===== src/rtl/compressed_token_fetcher_pkg.sv =====
// Shared types and constants for the compressed token fetcher.
package compressed_token_fetcher_pkg;
  typedef enum logic [2:0] {IDLE, RD0, RD1, CAP, PRESENT, ADVANCE, DONE} state_t;
  localparam int TOKEN_BYTES = 2;
  localparam int RUN_W = 15;
  localparam logic [RUN_W-1:0] EOS_RUN = '0;
endpackage


===== src/rtl/compressed_token_fetcher_run_cursor.sv =====
// Bit-granular output cursor: 35-bit position split into byte index and MSB-first bit index.
module run_cursor
  import compressed_token_fetcher_pkg::*;
(
  input  logic             clk,
  input  logic             rst,
  input  logic             load_i,
  input  logic [31:0]      load_byte_i,
  input  logic             adv_i,
  input  logic [RUN_W-1:0] run_i,
  output logic [31:0]      byte_idx_o,
  output logic [2:0]       bit_idx_o
);
  logic [34:0] p_q;

  // The byte part wraps naturally by truncating to 35 bits.
  always_ff @(posedge clk) begin
    if (rst)         p_q <= '0;
    else if (load_i) p_q <= {load_byte_i, 3'b000};
    else if (adv_i)  p_q <= p_q + 35'(run_i);
  end

  assign byte_idx_o = p_q[34:3];
  assign bit_idx_o  = 3'd7 - p_q[2:0];
endmodule


===== src/rtl/compressed_token_fetcher.sv =====
// Fetches 2-byte run tokens from RAM and presents them with the running output cursor.
module compressed_token_fetcher
  import compressed_token_fetcher_pkg::*;
#(
  parameter int ADDR_W     = 16,
  parameter int MAX_TOKENS = 4096
) (
  input  logic              clk,
  input  logic              rst,
  input  logic              start,
  input  logic [ADDR_W-1:0] base_addr,
  input  logic [31:0]       out_byte_base,
  output logic [ADDR_W-1:0] mem_addr,
  output logic              mem_rd,
  input  logic [7:0]        mem_rdata,
  output logic [7:0]        in1,
  output logic [7:0]        in2,
  output logic [31:0]       byteIndx,
  output logic [2:0]        bitIndx,
  output logic              work,
  input  logic              tok_ready,
  output logic              busy,
  output logic              done,
  output logic              limit_hit
);
  localparam int CNT_W = $clog2(MAX_TOKENS + 1);

  state_t            state_q;
  logic [ADDR_W-1:0] ptr_q, mem_addr_q;
  logic [CNT_W-1:0]  count_q;
  logic [7:0]        in1_q, in2_q;
  logic              mem_rd_q, work_q, busy_q, done_q, limit_q;
  logic              load, adv;
  logic [RUN_W-1:0]  run;

  assign load = (state_q == IDLE) && start;
  assign adv  = (state_q == PRESENT) && tok_ready;
  assign run  = {in1_q[6:0], in2_q};

  always_ff @(posedge clk) begin
    if (rst) begin
      state_q    <= IDLE;
      ptr_q      <= '0;
      mem_addr_q <= '0;
      count_q    <= '0;
      in1_q      <= '0;
      in2_q      <= '0;
      mem_rd_q   <= 1'b0;
      work_q     <= 1'b0;
      busy_q     <= 1'b0;
      done_q     <= 1'b0;
      limit_q    <= 1'b0;
    end else begin
      case (state_q)
        IDLE: begin
          done_q <= 1'b0;
          if (start) begin
            ptr_q      <= base_addr;
            count_q    <= '0;
            limit_q    <= 1'b0;
            busy_q     <= 1'b1;
            mem_rd_q   <= 1'b1;
            mem_addr_q <= base_addr;
            state_q    <= RD0;
          end
        end
        RD0: begin
          mem_addr_q <= ptr_q + 1'b1;
          state_q    <= RD1;
        end
        RD1: begin
          in1_q    <= mem_rdata;
          mem_rd_q <= 1'b0;
          state_q  <= CAP;
        end
        CAP: begin
          in2_q <= mem_rdata;
          // Run is judged on the byte arriving now, before it lands in in2_q.
          if ({in1_q[6:0], mem_rdata} == EOS_RUN) begin
            busy_q  <= 1'b0;
            done_q  <= 1'b1;
            state_q <= DONE;
          end else begin
            work_q  <= 1'b1;
            state_q <= PRESENT;
          end
        end
        PRESENT: begin
          if (tok_ready) begin
            work_q  <= 1'b0;
            ptr_q   <= ptr_q + ADDR_W'(TOKEN_BYTES);
            count_q <= count_q + 1'b1;
            state_q <= ADVANCE;
          end
        end
        ADVANCE: begin
          if (count_q == CNT_W'(MAX_TOKENS)) begin
            limit_q <= 1'b1;
            busy_q  <= 1'b0;
            done_q  <= 1'b1;
            state_q <= DONE;
          end else begin
            mem_rd_q   <= 1'b1;
            mem_addr_q <= ptr_q;
            state_q    <= RD0;
          end
        end
        DONE: begin
          done_q  <= 1'b0;
          state_q <= IDLE;
        end
        default: state_q <= IDLE;
      endcase
    end
  end

  run_cursor u_cursor (
    .clk        (clk),
    .rst        (rst),
    .load_i     (load),
    .load_byte_i(out_byte_base),
    .adv_i      (adv),
    .run_i      (run),
    .byte_idx_o (byteIndx),
    .bit_idx_o  (bitIndx)
  );

  assign mem_addr  = mem_addr_q;
  assign mem_rd    = mem_rd_q;
  assign in1       = in1_q;
  assign in2       = in2_q;
  assign work      = work_q;
  assign busy      = busy_q;
  assign done      = done_q;
  assign limit_hit = limit_q;
endmodule


===== config.mk =====
export PLATFORM = ihp-sg13g2
export DESIGN_NAME = compressed_token_fetcher
export DESIGN_NICKNAME = d
export VERILOG_FILES = /design/src/rtl/compressed_token_fetcher_pkg.sv /design/src/rtl/compressed_token_fetcher_run_cursor.sv /design/src/rtl/compressed_token_fetcher.sv
export SDC_FILE = /design/constraint.sdc
export NUM_CORES = 1
export LEC_CHECK = 0
export BUFFER_PORTS_ARGS = -buffer_cell sg13g2_buf_2
export CORE_UTILIZATION = 53
export CTS_BUF_LIST = sg13g2_buf_4 sg13g2_buf_8
export DETAILED_ROUTE_END_ITERATION = 16
export PLACE_DENSITY = 0.8
export SYNTH_ARGS = -nofsm -noshare
export SYNTH_HDL_FRONTEND = slang
export SYNTH_SLANG_ARGS = --single-unit
export TNS_END_PERCENT = 50

===== constraint.sdc =====
create_clock -name clk -period 1.9 [get_ports clk]
set_clock_uncertainty 0.15 [all_clocks]
set_input_delay 0 -clock clk [delete_from_list [all_inputs] [get_ports clk]]
set_output_delay 0 -clock clk [all_outputs]
set_load 0.05 [all_outputs]

==> results of run 1 <==
power by group through the flow:
stage	logic, uW	registers (uW)	clock network (uW)
2_1_floorplan	506	3330	0
5_1_grt	1030	3260	1360
3_5_place_dp	842	3270	0
3_3_place_gp	836	3260	0
6_report	948	3240	1250
4_1_cts	925	3240	1270
what timing repair did:
action | CTS | global route
endpoints found under the hold margin | 82 | 0
endpoints found under the setup margin | 10 | 26
hold buffers | 61 | 0
pin swaps | 1 | 15
gates resized for setup | 1 | 24
gates cloned | 0 | 0
setup buffers | 1 | 8
kinds of logic after synthesis:
family	count (synthesis)	share of synthesized area
simple gates	363	0.251
mux	2	0.00297
compound gates	222	0.185
flops	104	0.417
other cells	1	0.000593
buf+inv	135	0.0850
xor+xnor	50	0.0593
metal layers:
metal | global-route usage | part of all wire | vias to the layer above
Metal1 | - | - | 3619
Metal4 | 0.00270 | 0.058 | 2
Metal2 | 0.280 | 0.51 | 3287
Metal5 | 0 | 0.00096 | -
Metal3 | 0.172 | 0.43 | 295
final timing paths:
kind | slack, ps | depth (start not counted) | end
worst max-delay path | -10 | 10 | u_cursor.p_q[27]$_SDFFE_PP0P_
worst min-delay path | 150 | 2 | mem_addr[14]$_SDFFE_PP0P_
worst max register to register | -10 | 10 | u_cursor.p_q[27]$_SDFFE_PP0P_
worst min register to register | 150 | 2 | mem_addr[14]$_SDFFE_PP0P_
cell type report:
type | instances | area, um2
Clock buffer | 17 | 401
Clock inverter | 15 | 81.6
Fill cell | 1062 | 6550
Inverter | 34 | 185
Multi-Input combinational cell | 637 | 6170
Sequential cell | 104 | 5120
Tie cell | 104 | 755
Timing Repair Buffer | 295 | 3020
synthesized netlist by cell type (3+ instances only):
library cell  count
a21o_1           11
a21oi_1          91
a221oi_1         24
a22oi_1          41
and2_1           17
and3_1            9
and4_1            6
buf_1            86
buf_2             6
buf_4             4
buf_8             5
dfrbpq_1        104
inv_1            34
nand2_1         105
nand2b_1          9
nand3_1          35
nand4_1           9
nor2_1          101
nor2b_1           7
nor3_1           30
nor4_1           13
o21ai_1          55
or2_1            13
or3_1             3
xnor2_1          31
xor2_1           19
per-stage QoR:
stage | TNS [ps] | util | power (uW) | hold WS [ps]
after global routing | -760 | 0.706 | 5650 | 160
after detailed placement | -164 | 0.631 | 4110 | 20.5
final | -10.2 | 0.706 | 5440 | 146
after floorplan | -153 | - | 3840 | -54.4
after CTS | 0 | 0.699 | 5440 | 149
after global placement | 0 | 0.631 | 4100 | 20.7
tightest hold or removal path: cells and delay by family, from the launching register on:
family           cells  cell delay, ps
flip-flops           1             180
AO/OA/AOI/OAI        1              50
AND/OR/NAND/NOR      1              30
flip-flops by register name, summed over array words and instances (netlist names):
name          count
u_cursor.p_q     35
mem_addr         16
ptr_q            16
count_q          13
in1               8
in2               8
state_q           3
busy              1
done              1
limit_hit         1
mem_rd            1
work              1
==> flow_metrics.py, run 1 <==
metrics = {
    "final_layout": {
        "final_common_cell": "buf_2",
        "final_cell_count_no_fill": 1206,
        "antenna_cells": 0,
        "most-common-layout-cells": "142 x buf_2, 104 x tiehi, 103 x nand2_1",
        "drive_gt1_frac": 0.162,
        "final_nets": 1253,
        "final_area_mm2": 0.0157,
        "area.growth.synth_to_final_pct": 28.7,
    },
    "floorplan": {
        "core_mm2": 0.0223,
        "num_rows": 39,
        "dieWidth_um": 187,
        "start_util": 0.549,
        "ios": 132,
        "tap_cells": 0,
        "fp.dieArea_mm2": 0.0349,
        "die_y_um": 187,
    },
    "placement": {
        "placement.io_buffers": 131,
        "gp_congestion": 0.488,
        "place_area_mm2": 0.0141,
        "place.detailed.hpwl_um": 21500,
        "dp_slack_ps": -41.7,
        "dp.cells": 1104,
    },
    "worst_setup_path": {
        "required_ps": 1850,
        "crit_type": "register to register",
        "cp_top_family": "simple AND/OR/NAND/NOR gates",
        "worstReg2RegStart": "in1[1]$_SDFFE_PP0P_",
        "crit_top_cell": "o21ai_1",
        "cp.arrival_ps": 1860,
        "startpoint_type": "register",
        "worst-path-max-fanout": 7,
        "cp_num_buf_inv": 2,
        "cp-end-kind": "register",
        "cp_cell_sequence": "nor2_1 -> nor3_2 -> a221oi_1 -> o21ai_1 -> buf_2 -> and3_2 -> buf_1 -> nand3_1 -> xor2_1 -> o21ai_1",
        "worstSetupStartpoint": "in1[1]$_SDFFE_PP0P_",
        "cp_slowest_cell": "dfrbpq_1",
        "max_stage_delay_ps": 280,
    },
    "detailed_routing": {
        "viasPerCell": 5.97,
        "wire_per_inst_um": 24.2,
        "wl_metal4_um": 1690,
        "wl_um": 29200,
        "drcViolationCount": 0,
        "firstDrtPassIters": 5,
        "drt-initial-drc-count": 578,
        "wl_metal3_um": 12700,
        "vias": 7203,
        "metal2_length_um": 14800,
        "detail-route-antenna-nets": 0,
    },
    "power": {
        "peakVddDrop_mv": 5.56,
        "pwr-share-seq": 0.596,
        "p_comb_frac": 0.174,
        "switching_share": 0.233,
        "p_int_uw": 4180,
        "powerDensity_mw_per_mm2": 346,
        "p_sw_uw": 1270,
        "pwr-share-clk": 0.230,
        "p_leak_uw": 0.507,
    },
    "timing": {
        "worst_slew_pin_slew_ps": 345,
        "setup_viol": 1,
        "setup_ws_ps": -10.2,
        "fanout_violations": 1,
        "fin_crit_ps": 1910,
        "finalCritPeriodShare": 1.01,
        "max-slew-margin-rel": 0.862,
        "fmax_mhz": 523,
        "hold_viol": 0,
        "slew_viol_final": 0,
        "grt_setup_unrepaired": "yes",
    },
    "yosys": {
        "yosysWarnings": 1,
        "synth_top_area_frac": 0.417,
        "ys_seq_area_frac": 0.417,
        "ys.flop_type": "dfrbpq_1",
        "synth.avg_cell_area_um2": 13.9,
        "synthCells": 877,
        "synth_seq_cells": 104,
        "synth.cell_area_mm2": 0.0122,
        "yosysTopAreaCell": "dfrbpq_1",
        "yosys-top-cells-area": "dfrbpq_1 42%, a21oi_1 6.7%, nand2_1 6.2%, nor2_1 6.0%, buf_1 5.1%",
        "synth_cell_types": 33,
    },
    "clock_tree": {
        "clock_latency_ps": 240,
        "path_clk_slew_ps": 40,
        "h-tree-depth": 4,
        "clock_path_buffers": 2,
        "clock_sinks": 104,
        "root_buffer": "buf_8",
        "tritoncts": "built",
        "cts_buffers": 17,
    },
    "grt": {
        "grt_pass1_vias": 6963,
        "grt_pass1_wl_um": 44900,
        "track_usage": 0.111,
        "antenna_found_initial": 0,
        "gr-total-overflow": 0,
        "grt_max_degree": 17,
    },
    "flow_run": {
        "cap_violations": 0,
    },
    "outcome": {
        "outcome": "complete, but fails checks",
        "violations": "max-fanout violations, negative setup slack",
    },
    "min_path": {
        "hold_class": "register to register",
        "min_from": "mem_addr[14]$_SDFFE_PP0P_",
    },
}
No activity file was read; power rests on OpenSTA's default activity.
==> run 2: changes to the inputs <==
--- a/config.mk
+++ b/config.mk
@@ -6,11 +6,14 @@
 export NUM_CORES = 1
 export LEC_CHECK = 0
 export BUFFER_PORTS_ARGS = -buffer_cell sg13g2_buf_2
-export CORE_UTILIZATION = 53
+export CELL_PAD_IN_SITES_DETAIL_PLACEMENT = 2
+export CELL_PAD_IN_SITES_GLOBAL_PLACEMENT = 2
+export CORE_UTILIZATION = 33
 export CTS_BUF_LIST = sg13g2_buf_4 sg13g2_buf_8
 export DETAILED_ROUTE_END_ITERATION = 16
-export PLACE_DENSITY = 0.8
+export PLACE_DENSITY_LB_ADDON = 0.1
 export SYNTH_ARGS = -nofsm -noshare
 export SYNTH_HDL_FRONTEND = slang
+export SYNTH_HIERARCHICAL = 1
 export SYNTH_SLANG_ARGS = --single-unit
 export TNS_END_PERCENT = 50
==> run 2 against run 1 <==
  * Combinational power rose by 19%
  * Global-route usage fell by 2.3 points
  * Hold slack got worse by 83 ps
  * The run ends with max-fanout violations unresolved
  * Sequential power barely moved
  * Maximum frequency rose by 1.5%
  * Die area rose by 53%
  * Cell count rose by 3.9%
  * Wire length rose by 22%
  * Sequential share of layout area fell by 1.2 points
  * Synthesized cell count rose by 1.0%
==> flow_metrics.py, run 2 <==
metrics = {
    "worst_setup_path": {
        "crit_top_cell": "nand4_1",
        "crit_type": "register to register",
        "required_ps": 1850,
        "max_stage_delay_ps": 210,
        "cp_slowest_cell": "dfrbpq_2",
        "startpoint_type": "register",
        "worst-path-max-fanout": 5,
        "cp_num_buf_inv": 0,
        "r2r_slack_ps": 20,
        "cp_cell_sequence": "xor2_1 -> and2_1 -> nand4_1 -> a21o_1 -> and4_1 -> nor4_2 -> and3_2 -> and4_2 -> nand3b_1 -> nand4_1",
        "cp.arrival_ps": 1840,
        "cp_top_family": "simple AND/OR/NAND/NOR gates",
        "cp-end-kind": "register",
    },
    "detailed_routing": {
        "wl_um": 35600,
        "firstDrtPassIters": 4,
        "wl_metal4_um": 509,
        "drcViolationCount": 0,
        "viasPerCell": 5.58,
        "vias": 6998,
        "drt-initial-drc-count": 263,
        "wl_metal3_um": 14200,
        "metal2_length_um": 20900,
        "wire_per_inst_um": 28.4,
        "detail-route-antenna-nets": 0,
    },
    "yosys": {
        "synth_top_area_frac": 0.401,
        "synth.cell_area_mm2": 0.0127,
        "synth.avg_cell_area_um2": 14.3,
        "ys_seq_area_frac": 0.401,
        "yosysWarnings": 4,
        "yosysMostFrequentCell": "nand2_1",
        "yosysTopAreaCell": "dfrbpq_1",
        "synth.top_cells.by_count": "116 x nand2_1, 104 x dfrbpq_1, 74 x a21oi_1",
        "synth_seq_cells": 104,
        "synthCells": 886,
        "ys.flop_type": "dfrbpq_1",
        "synth_cell_types": 39,
        "yosys-top-cells-area": "dfrbpq_1 40%, nand2_1 6.6%, a21oi_1 5.3%, nor2_1 4.1%, xnor2_1 3.8%",
    },
    "final_layout": {
        "final_common_cell": "buf_2",
        "largest_register": "u_cursor/p_q",
        "largest_reg_flops": 35,
        "antenna_cells": 0,
        "final_nets": 1301,
        "drive_gt1_frac": 0.182,
        "area.growth.synth_to_final_pct": 28.8,
        "final_area_mm2": 0.0164,
        "nFillCells": 2625,
        "most-common-layout-cells": "144 x buf_2, 120 x buf_1, 114 x nand2_1",
    },
    "power": {
        "p_leak_uw": 1.37,
        "pwr-share-clk": 0.228,
        "p_sw_uw": 1430,
        "peakVddDrop_mv": 12.1,
        "pwr-share-seq": 0.574,
        "p_int_uw": 4270,
        "switching_share": 0.251,
        "powerDensity_mw_per_mm2": 349,
        "p_comb_frac": 0.198,
    },
    "placement": {
        "place.detailed.hpwl_um": 27900,
        "gp_congestion": 0.511,
        "place_area_mm2": 0.0146,
        "placement.io_buffers": 131,
    },
    "clock_tree": {
        "path_clk_slew_ps": 40,
        "clock_path_buffers": 2,
        "clock_latency_ps": 240,
        "clock_sinks": 104,
        "root_buffer": "buf_8",
        "h-tree-depth": 4,
        "cts_buffers": 17,
        "tritoncts": "built",
    },
    "floorplan": {
        "num_rows": 51,
        "start_util": 0.337,
        "core_mm2": 0.0378,
        "fp.dieArea_mm2": 0.0535,
        "die_y_um": 231,
        "tap_cells": 0,
        "ios": 132,
        "dieWidth_um": 231,
    },
    "grt": {
        "antenna_found_initial": 0,
        "gr-total-overflow": 0,
        "grt_pass1_wl_um": 54500,
        "grt_max_degree": 17,
        "grt_pass1_vias": 7613,
        "track_usage": 0.0875,
    },
    "timing": {
        "hold_slack_ps": 62.9,
        "fanout_violations": 1,
        "grt_setup_unrepaired": "yes",
        "hold_viol": 0,
        "fmax_mhz": 531,
        "slew_viol_final": 0,
        "max-slew-margin-rel": 0.834,
        "fin_crit_ps": 1880,
        "worst_slew_pin_slew_ps": 416,
        "finalCritPeriodShare": 0.991,
        "setup_viol": 0,
    },
    "min_path": {
        "hold_class": "primary input to register",
    },
    "outcome": {
        "violations": "max-fanout violations",
        "outcome": "complete, but fails checks",
    },
    "flow_run": {
        "cap_violations": 0,
    },
}
## run 2: stage by stage
step,setup TNS (ps),cells,utilization,worst slack [ps],total power [uW]
final,0,1253,0.434,17.4,5710
after global routing,-1570,1253,0.434,-173,5940
after CTS,-9.09,1246,0.428,-9.09,5740
after detailed placement,-410,1146,0.387,-88.7,4360
after global placement,-19.7,1146,0.387,-19.7,4340
after floorplan,-174,988,-,-90.4,4040
## run 2: logic make-up after synthesis
kind of cell | share of synthesized area
compound gates | 0.129
buf+inv | 0.0895
other cells | 0.00114
simple gates | 0.297
mux | 0.00857
flops | 0.401
xor+xnor | 0.0742
## run 2: what timing repair did
| item | CTS | global route |
|---|---|---|
| hold buffers | 59 | 0 |
| resized for setup | 6 | 31 |
| pin swaps | 11 | 24 |
| endpoints found under the setup margin | 15 | 24 |
| setup buffers | 10 | 7 |
| hold endpoints to repair | 84 | 0 |
## run 2: power groups by stage
stage          combinational (uW)  sequential [uW]  clock, uW
2_1_floorplan                 646             3390          0
3_3_place_gp                 1040             3300          0
3_5_place_dp                 1050             3310          0
4_1_cts                      1130             3280       1330
5_1_grt                      1240             3290       1410
6_report                     1130             3270       1300
## run 2: routing by layer
metal,GRT usage,up-vias,part of all wire
Metal5,0,-,0
Metal4,0,0,0.014
Metal3,0.127,65,0.40
Metal2,0.235,3229,0.59
Metal1,-,3704,-
## run 2: path summary, 6_finish.rpt
check,startpoint,endpoint,cells past startpoint
max,u_cursor/p_q[3]$_SDFFE_PP0P_,u_cursor/p_q[34]$_SDFFE_PP0P_,10
min,start,state_q[1]$_SDFFE_PP0P_,5
max reg2reg,u_cursor/p_q[3]$_SDFFE_PP0P_,u_cursor/p_q[34]$_SDFFE_PP0P_,10
min reg2reg,limit_hit$_SDFFE_PP0P_,limit_hit$_SDFFE_PP0P_,2
## run 2: worst register-to-register path, stage by stage, from the launching register on
cell and delay [ps]:
dfrbpq_2 210, xor2_1 130, and2_1 110, nand4_1 150, a21o_1 180, and4_1 140
nor4_2 120, and3_2 180, and4_2 200, nand3b_1 90, nand4_1 90
## run 2: layout make-up
type,count,area [um2],share of cell area
Timing Repair Buffer,327,3220,0.197
Inverter,36,200,0.0122
Sequential cell,104,5120,0.313
Multi-Input combinational cell,651,6600,0.403
Tie cell,104,755,0.0461
Clock inverter,14,76.2,0.00466
Clock buffer,17,401,0.0245
==> run 3: changes to the inputs <==
--- a/config.mk
+++ b/config.mk
@@ -8,9 +8,11 @@
 export BUFFER_PORTS_ARGS = -buffer_cell sg13g2_buf_2
 export CELL_PAD_IN_SITES_DETAIL_PLACEMENT = 2
 export CELL_PAD_IN_SITES_GLOBAL_PLACEMENT = 2
+export CORE_ASPECT_RATIO = 1.4
 export CORE_UTILIZATION = 33
 export CTS_BUF_LIST = sg13g2_buf_4 sg13g2_buf_8
 export DETAILED_ROUTE_END_ITERATION = 16
+export GPL_TIMING_DRIVEN = 0
 export PLACE_DENSITY_LB_ADDON = 0.1
 export SYNTH_ARGS = -nofsm -noshare
 export SYNTH_HDL_FRONTEND = slang
==> run 3 against run 2 <==
  * The flow finishes with violations (max-fanout violations, negative setup slack)
  * Maximum frequency decreased by 7.6%
  * Critical path depth increased by 1
  * Flip-flop and latch count unchanged
==> flow_metrics.py, run 3 (synthesis gave the netlist of run 2 again) <==
metrics = {
    "outcome": {
        "outcome": "complete, but fails checks",
        "violations": "max-fanout violations, negative setup slack",
    },
    "floorplan": {
        "start_util": 0.334,
        "tap_cells": 0,
        "ios": 132,
        "num_rows": 61,
        "dieWidth_um": 201,
        "die_y_um": 267,
        "core_mm2": 0.0381,
        "fp.dieArea_mm2": 0.0537,
    },
    "placement": {
        "dp_slack_ps": -833,
        "gp_congestion": 0.484,
        "place.detailed.hpwl_um": 30800,
        "placement.io_buffers": 130,
    },
    "timing": {
        "finalCritPeriodShare": 1.07,
        "setup_viol": 15,
        "slew_viol_final": 0,
        "hold_slack_ps": 143,
        "fanout_violations": 1,
        "grt_setup_unrepaired": "yes",
        "setup_ws_ps": -138,
        "fmax_mhz": 491,
        "hold_viol": 0,
        "worst_slew_pin_slew_ps": 417,
        "max-slew-margin-rel": 0.834,
        "fin_crit_ps": 2040,
    },
    "clock_tree": {
        "path_clk_slew_ps": 40,
        "h-tree-depth": 4,
        "clock_path_buffers": 2,
        "clock_latency_ps": 250,
        "tritoncts": "built",
        "cts_buffers": 17,
        "root_buffer": "buf_8",
        "clock_sinks": 104,
    },
    "final_layout": {
        "antenna_cells": 0,
        "largest_register": "u_cursor/p_q",
        "largest_reg_flops": 35,
        "final_common_cell": "buf_2",
        "area.growth.synth_to_final_pct": 37.5,
        "final_nets": 1370,
        "drive_gt1_frac": 0.225,
        "most-common-layout-cells": "161 x buf_2, 134 x buf_1, 112 x nand2_1",
    },
    "worst_setup_path": {
        "cp-end-kind": "register",
        "cp_top_family": "simple AND/OR/NAND/NOR gates",
        "cp.arrival_ps": 2000,
        "startpoint_type": "register",
        "worst-path-max-fanout": 6,
        "required_ps": 1860,
        "max_stage_delay_ps": 220,
        "cp_num_buf_inv": 1,
        "crit_type": "register to register",
        "crit_top_cell": "nand4_1",
        "cp_slowest_cell": "dfrbpq_2",
        "cp_cell_sequence": "a22oi_1 -> o21ai_1 -> nand4_1 -> a21o_2 -> buf_2 -> and4_1 -> nor4_2 -> and3_2 -> and4_2 -> nand3b_1 -> nand4_1",
    },
    "power": {
        "powerDensity_mw_per_mm2": 338,
        "peakVddDrop_mv": 5.98,
        "p_leak_uw": 1.35,
    },
    "grt": {
        "grt_max_degree": 17,
        "grt_pass1_wl_um": 59600,
        "gr-total-overflow": 0,
        "grt_pass1_vias": 7778,
        "antenna_found_initial": 0,
        "track_usage": 0.0997,
    },
    "detailed_routing": {
        "metal2_length_um": 24300,
        "wl_um": 40900,
        "wire_per_inst_um": 30.9,
        "wl_metal4_um": 1330,
        "firstDrtPassIters": 4,
        "drt-initial-drc-count": 500,
        "viasPerCell": 5.71,
        "vias": 7555,
        "drcViolationCount": 0,
        "top_layer": "Metal4",
        "detail-route-antenna-nets": 0,
        "wl_metal3_um": 15300,
    },
    "min_path": {
        "hold_class": "register to register",
    },
    "flow_run": {
        "cap_violations": 0,
    },
}
[run 3: worst min-delay path, stage by stage, from the launching register on]
cell,delay (ps)
dfrbpq_1,180
nand3_1,40
o21ai_1,40
[run 3: final timing paths]
path | startpoint | endpoint | slack [ps] | cells past startpoint
worst max-delay path | in2[1]$_SDFFE_PP0P_ | u_cursor/p_q[34]$_SDFFE_PP0P_ | -140 | 11
worst max register to register | in2[1]$_SDFFE_PP0P_ | u_cursor/p_q[34]$_SDFFE_PP0P_ | -140 | 11
worst min register to register | mem_addr[9]$_SDFFE_PP0P_ | mem_addr[9]$_SDFFE_PP0P_ | 140 | 2
worst min-delay path | mem_addr[9]$_SDFFE_PP0P_ | mem_addr[9]$_SDFFE_PP0P_ | 140 | 2
[run 3: stage by stage]
stage	util	setup TNS [ps]	power [uW]	area, um2	cells
2_1_floorplan	-	-174	4040	13500	988
3_3_place_gp	0.385	-9170	4420	14700	1118
3_5_place_dp	0.393	-25820	4480	15000	1161
4_1_cts	0.445	-797	5920	16900	1281
5_1_grt	0.459	-3720	6150	17500	1323
6_report	0.459	-1070	5910	17500	1323
[run 3: what timing repair did]
| action | CTS | global route |
|---|---|---|
| pin swaps | 31 | 45 |
| hold buffers | 61 | 0 |
| resized for setup | 62 | 53 |
| setup buffers | 31 | 47 |
| endpoints found under the setup margin | 59 | 45 |
| hold endpoints to repair | 88 | 0 |
[run 3: where the power goes]
group          total, uW  switching, uW  internal (uW)
sequential          3280            104           3180
clock               1310            630            678
combinational       1320            793            527
[run 3: cell type report]
| type | instances | area (um2) |
|---|---|---|
| flip-flops and latches | 104 | 5140 |
| plain buffers | 88 | 916 |
| tie cells | 104 | 755 |
| repair buffers | 308 | 3320 |
| inverters | 36 | 221 |
| multi-input cells | 651 | 6640 |
| fillers | 2588 | 20600 |
| clock buffers | 17 | 401 |
| clock inverters | 15 | 81.6 |
[run 3: layer usage]
layer   vias up  global-route usage
Metal5        -                   0
Metal4        0             0.00312
Metal3      120               0.134
Metal2     3591               0.274
Metal1     3844                   -
